$ cat src/rtl/menu_select_screen.sv
// Menu overlay for the OLED pixel stream: draws a cursor highlight band over option rows,
// handles up/down/select navigation, flashes the chosen row, then hands it off via valid/ready.
module menu_select_screen #(
  parameter int unsigned  NUM_OPTS     = 2,
  parameter int unsigned  ROW_Y0       = 35,
  parameter int unsigned  ROW_PITCH    = 9,
  parameter int unsigned  ROW_H        = 5,
  parameter int unsigned  X_MIN        = 20,
  parameter int unsigned  X_MAX        = 70,
  parameter bit           WRAP         = 1'b1,
  parameter int unsigned  FLASH_FRAMES = 8,
  parameter int unsigned  FLASH_CYCLES = 3,
  parameter logic [15:0]  FG           = 16'h0000,
  parameter logic [15:0]  BG           = 16'hFFFF,
  parameter logic [15:0]  HL           = 16'h5FFF,
  localparam int unsigned CW           = (NUM_OPTS > 1) ? $clog2(NUM_OPTS) : 1
) (
  input  logic          clk,
  input  logic          rst_n,
  input  logic          enable,
  input  logic          frame_begin,
  input  logic [6:0]    x,
  input  logic [5:0]    y,
  input  logic          text_px,
  input  logic          btn_up,
  input  logic          btn_down,
  input  logic          btn_sel,
  output logic [15:0]   oled_data,
  output logic [CW-1:0] cursor,
  output logic          sel_valid,
  output logic [CW-1:0] sel_idx,
  input  logic          sel_ready
);

  localparam int unsigned FrW       = (FLASH_FRAMES > 1) ? $clog2(FLASH_FRAMES) : 1;
  localparam int unsigned NumPhases = 2 * FLASH_CYCLES;
  localparam int unsigned PhW       = (NumPhases > 1) ? $clog2(NumPhases) : 1;

  localparam logic [CW-1:0]  LastOpt   = CW'(NUM_OPTS - 1);
  localparam logic [FrW-1:0] LastFrame = FrW'(FLASH_FRAMES - 1);
  localparam logic [PhW-1:0] LastPhase = PhW'(NumPhases - 1);
  localparam logic [7:0]     XMin8     = X_MIN[7:0];
  localparam logic [7:0]     XMax8     = X_MAX[7:0];

  typedef enum logic [2:0] {
    StIdle,
    StBrowse,
    StFlash,
    StValid,
    StDone
  } state_e;

  state_e          state_q, state_d;
  logic [CW-1:0]   cursor_q, cursor_d;
  logic [CW-1:0]   sel_idx_q, sel_idx_d;
  logic [FrW-1:0]  frame_cnt_q, frame_cnt_d;
  logic [PhW-1:0]  phase_cnt_q, phase_cnt_d;
  logic [15:0]     oled_q, oled_d;
  logic [2:0]      btn_lvl_q, btn_lvl_d;
  logic [2:0]      btn_prev_q, btn_prev_d;

  logic [2:0] btn_edge;
  logic       up_edge, down_edge, sel_edge;

  // Level registers reset high so a button already held at reset must be released first.
  always_comb begin
    btn_lvl_d  = {btn_sel, btn_down, btn_up};
    btn_prev_d = btn_lvl_q;
    btn_edge   = btn_lvl_q & ~btn_prev_q;
    up_edge    = btn_edge[0];
    down_edge  = btn_edge[1];
    sel_edge   = btn_edge[2];
  end

  always_comb begin
    state_d     = state_q;
    cursor_d    = cursor_q;
    sel_idx_d   = sel_idx_q;
    frame_cnt_d = frame_cnt_q;
    phase_cnt_d = phase_cnt_q;

    if (!enable) begin
      state_d = StIdle;
    end else begin
      unique case (state_q)
        StIdle: begin
          state_d  = StBrowse;
          cursor_d = '0;
        end
        StBrowse: begin
          if (sel_edge) begin
            state_d     = StFlash;
            sel_idx_d   = cursor_q;
            frame_cnt_d = '0;
            phase_cnt_d = '0;
          end else if (up_edge && !down_edge) begin
            if (cursor_q == '0) begin
              cursor_d = WRAP ? LastOpt : '0;
            end else begin
              cursor_d = cursor_q - CW'(1);
            end
          end else if (down_edge && !up_edge) begin
            if (cursor_q == LastOpt) begin
              cursor_d = WRAP ? '0 : LastOpt;
            end else begin
              cursor_d = cursor_q + CW'(1);
            end
          end
        end
        StFlash: begin
          if (frame_begin) begin
            if (frame_cnt_q == LastFrame) begin
              frame_cnt_d = '0;
              if (phase_cnt_q == LastPhase) begin
                phase_cnt_d = '0;
                state_d     = StValid;
              end else begin
                phase_cnt_d = phase_cnt_q + PhW'(1);
              end
            end else begin
              frame_cnt_d = frame_cnt_q + FrW'(1);
            end
          end
        end
        StValid: begin
          if (sel_ready) begin
            state_d = StDone;
          end
        end
        StDone: begin
          state_d = StDone;
        end
        default: begin
          state_d = StIdle;
        end
      endcase
    end
  end

  logic                hl_en;
  logic [CW-1:0]       hl_row;
  logic [NUM_OPTS-1:0] hl_mask;
  logic [NUM_OPTS-1:0] in_row;
  logic [7:0]          x8, y8;
  logic                in_x;

  always_comb begin
    hl_en  = 1'b0;
    hl_row = '0;
    unique case (state_q)
      StBrowse, StValid, StDone: begin
        hl_en  = 1'b1;
        hl_row = cursor_q;
      end
      StFlash: begin
        // Even phases are "on", so the flash starts lit.
        hl_en  = ~phase_cnt_q[0];
        hl_row = sel_idx_q;
      end
      default: begin
        hl_en  = 1'b0;
        hl_row = '0;
      end
    endcase
    for (int r = 0; r < int'(NUM_OPTS); r++) begin
      hl_mask[r] = hl_en && (hl_row == CW'(r));
    end
  end

  assign x8   = {1'b0, x};
  assign y8   = {2'b00, y};
  assign in_x = (x8 >= XMin8) && (x8 <= XMax8);

  for (genvar r = 0; r < NUM_OPTS; r++) begin : g_row
    localparam int unsigned RowTop   = ROW_Y0 + r * ROW_PITCH;
    localparam int unsigned RowBot   = RowTop + ROW_H - 1;
    localparam logic [7:0]  RowTop8  = RowTop[7:0];
    localparam logic [7:0]  RowBot8  = RowBot[7:0];
    // Bands reaching past the last screen line are suppressed entirely.
    localparam bit          Drawable = (ROW_H > 0) && (RowBot <= 63);
    assign in_row[r] = Drawable && (y8 >= RowTop8) && (y8 <= RowBot8);
  end

  always_comb begin
    oled_d = BG;
    if (text_px) begin
      oled_d = FG;
    end else if (in_x && |(in_row & hl_mask)) begin
      oled_d = HL;
    end
  end

  always_ff @(posedge clk) begin
    if (!rst_n) begin
      state_q     <= StIdle;
      cursor_q    <= '0;
      sel_idx_q   <= '0;
      frame_cnt_q <= '0;
      phase_cnt_q <= '0;
      oled_q      <= BG;
      btn_lvl_q   <= '1;
      btn_prev_q  <= '1;
    end else begin
      state_q     <= state_d;
      cursor_q    <= cursor_d;
      sel_idx_q   <= sel_idx_d;
      frame_cnt_q <= frame_cnt_d;
      phase_cnt_q <= phase_cnt_d;
      oled_q      <= oled_d;
      btn_lvl_q   <= btn_lvl_d;
      btn_prev_q  <= btn_prev_d;
    end
  end

  assign oled_data = oled_q;
  assign cursor    = cursor_q;
  assign sel_valid = (state_q == StValid);
  assign sel_idx   = sel_idx_q;

endmodule
$ cat config.mk
export PLATFORM = ihp-sg13g2
export DESIGN_NAME = menu_select_screen
export DESIGN_NICKNAME = d
export VERILOG_FILES = /design/src/rtl/menu_select_screen.sv
export SDC_FILE = /design/constraint.sdc
export NUM_CORES = 1
export LEC_CHECK = 0
export ABC_AREA = 1
export BUFFER_PORTS_ARGS = -buffer_cell sg13g2_buf_2
export CAP_MARGIN = 20
export CORE_AREA = 18 18 81 84
export DETAILED_ROUTE_END_ITERATION = 8
export DIE_AREA = 0 0 99 102
export PLACE_DENSITY_LB_ADDON = 0.15
export RECOVER_POWER = 50
export SLEW_MARGIN = 20
export SYNTH_ARGS = -nofsm -noshare
export SYNTH_HDL_FRONTEND = slang
export SYNTH_SLANG_ARGS = --single-unit
export TNS_END_PERCENT = 100
$ cat constraint.sdc
create_clock -name clk -period 2.77 [get_ports clk]
set_input_delay 0.554 -clock clk [delete_from_list [all_inputs] [get_ports clk]]
set_output_delay 0.554 -clock clk [all_outputs]
set_load 0.05 [all_outputs]
==> flow_summary.json <==
{
  "status": "finished, final reports clean",
  "max_freq_mhz": 690,
  "rows": 17,
  "crit_arrival_ps": 900,
  "worst_slew_pin_slew_ps": 304,
  "cp-endpoint": "sel_valid",
  "via_per_inst": 5.04,
  "clock_skew_ps": 7.70,
  "cpPeakStageDelay_ps": 260,
  "vias": 1064,
  "worstReg2RegStart": "state_q[2]",
  "numCtsBuffers": 5,
  "power.total_uw": 598,
  "crit_path_max_fanout": 5,
  "track_usage_pct": 5.83,
  "cts_tree": "done",
  "reg2reg_depth": 7,
  "cts-htree-levels": 2,
  "grt_pass1_vias": 1086,
  "antenna_found_initial": 0,
  "max-clock-path-buffers": 2,
  "clk_latency_ps": 200,
  "synth_area_per_cell_um2": 13.1,
  "drv_cap": 0,
  "power_density_mw_per_mm2": 238,
  "reg2reg_slack_ps": 1550,
  "finalCritPeriodShare_pct": 52.3,
  "hpwl_um": 3240,
  "worst_slew_margin_rel_pct": 87.9,
  "cp-end-kind": "output pin",
  "synthDistinctLibCells": 20,
  "setup_viol": 0,
  "cts_sinks": 19,
  "wl_metal3_um": 1730,
  "wl_metal4_um": 104,
  "syn_area_mm2": 0.00210,
  "first_iter_violations": 37,
  "die-height_um": 102,
  "p_leak_uw": 0.104,
  "overflow": 0,
  "taps": 0,
  "root_buffer": "buf_2",
  "port_buffers": 40,
  "clk_pin_slew_ps": 60,
  "routed_wl_um": 3820,
  "hold_viol": 0,
  "design.core.area_mm2": 0.00401,
  "cts_setup_buffers": 0,
  "hold_class": "register to register",
  "cpMaxStageDelayCell": "dfrbpq_1",
  "critPathKind": "register to output pin",
  "dieArea_mm2": 0.0101,
  "syn_to_final_growth_pct": 19.4,
  "layout.nets": 234,
  "drive_gt1_share_pct": 21.3,
  "startpoint": "state_q[0]",
  "crit_chain": "nand2_1, nor2_1, buf_2",
  "cts_hold_buf": 0,
  "drc_errors": 0,
  "grt_pass1_wl_um": 6460,
  "grt_max_degree": 9,
  "rsz0062_at_grt": "false",
  "synth_seq_cells": 19,
  "cts_resized": 0,
  "initial_core_util_pct": 52.5,
  "fp.dieW_um": 99,
  "reg2reg_to": "phase_cnt_q[2]",
  "routedWlPerCell_um": 18.1,
  "startpoint_type": "register",
  "drv_fanout": 0,
  "globalplace.congestion": 0.459,
  "path_buf_inv": 1,
  "worst-path-stages": 3,
  "ys.warnings.count": 1,
  "dr.pass1.iters": 4,
  "final.setup.tns_ps": 0,
  "antenna_cells": 0,
  "ant_nets": 0,
  "syn-instance-count": 161,
  "top_layer_used": "Metal4",
  "ios": 41,
  "wl_metal2_um": 1990,
  "crit_family": "flip-flops",
  "synth-seq-area-share_pct": 44.2,
  "min_period_ps": 1450,
  "slew_viol_final": 0,
  "vdd_drop_max_uv": 2170,
  "cp_data_required_time_ps": 2220
}
## sequential cells by signal, summed over array words and instances, names as in the netlist
signal,flops
frame_cnt_q,3
state_q,3
phase_cnt_q,3
cursor,1
oled_data,2
sel_idx,1
btn_prev_q,3
btn_lvl_q,3
## report_power, final
group	internal, µW	switching (µW)	total, µW
Clock	37.0	59.5	96.5
Combinational	40.3	76.9	117
Sequential	376	7.95	384
## worst register-to-register path, stage delays in order, from the launching register on
cell	delay, ps
dfrbpq_1	240
inv_4	50
nand3_1	270
a21oi_1	190
inv_1	120
nand2_2	80
nand2_1	60
a21oi_1	80
## metrics by stage
stage	instances	utilization (%)	setup slack, ps	hold WS, ps	cell area (µm²)
3_3_place_gp	205	62.1	1520	272	2490
2_1_floorplan	179	-	1540	262	2240
4_1_cts	211	63.3	1350	292	2540
3_5_place_dp	205	62.1	1520	276	2490
6_report	211	62.7	1320	291	2510
5_1_grt	211	62.7	1220	304	2510
## logic make-up after synthesis
family          share of synthesized area, %
xor+xnor                                1.38
compound gates                          6.03
buf+inv                                 10.5
other cells                            0.345
flops                                   44.2
simple gates                            37.5
## cell usage after synthesis
master | count | area (µm²)
dfrbpq_1 | 19 | 931
nor2b_1 | 7 | 63.5
inv_1 | 12 | 65.3
and2_1 | 1 | 9.07
o21ai_1 | 3 | 27.2
inv_4 | 3 | 32.7
nor2_1 | 18 | 131
buf_1 | 15 | 109
nand2_2 | 6 | 65.3
nand3_1 | 8 | 72.6
buf_4 | 1 | 14.5
nor2b_2 | 1 | 12.7
a21oi_1 | 11 | 99.8
nand2b_1 | 9 | 81.6
xnor2_1 | 2 | 29.0
nor3_1 | 12 | 109
tiehi | 1 | 7.26
nand2_1 | 29 | 210
nand3b_1 | 1 | 12.7
nor2_2 | 2 | 21.8
## layout by cell type, fill, tap and decap left out, types with 7 or more instances in the layout
cell type / Yosys / layout
a21oi_1: 11 / 11
buf_1: 15 / 12
buf_2: 0 / 35
dfrbpq_1: 19 / 19
inv_1: 12 / 14
nand2_1: 29 / 30
nand2b_1: 9 / 9
nand3_1: 8 / 8
nor2_1: 18 / 18
nor2b_1: 7 / 7
nor3_1: 12 / 12
tiehi: 1 / 19
## how the worst min path moves through the flow
stage	startpoint	to	slack [ps]	depth (start not counted)
6_report	btn_lvl_q[0]	btn_prev_q[0]	290	1
5_1_grt	btn_lvl_q[2]	btn_prev_q[2]	300	1
3_5_place_dp	btn_lvl_q[0]	btn_prev_q[0]	280	1
4_1_cts	btn_lvl_q[2]	btn_prev_q[2]	290	1
3_3_place_gp	btn_lvl_q[2]	btn_prev_q[2]	270	1
2_1_floorplan	frame_cnt_q[2]	frame_cnt_q[2]	260	2
## final cells by class
class                      instances  area [µm²]
fill                             225        1500
multi-input combinational        110         942
sequential                        19         931
timing repair buffer              42         359
tie                               19         138
inverter                          15        92.5
clock buffer                       5        45.4
clock inverter                     1        5.44
## per-layer routing
| layer | vias up | GRT usage (%) |
|---|---|---|
| Metal1 | 587 | - |
| Metal2 | 460 | 15.1 |
| Metal3 | 17 | 8.84 |
| Metal4 | 0 | 0 |
| Metal5 | - | 0 |
No activity file was read; power rests on OpenSTA's default activity.
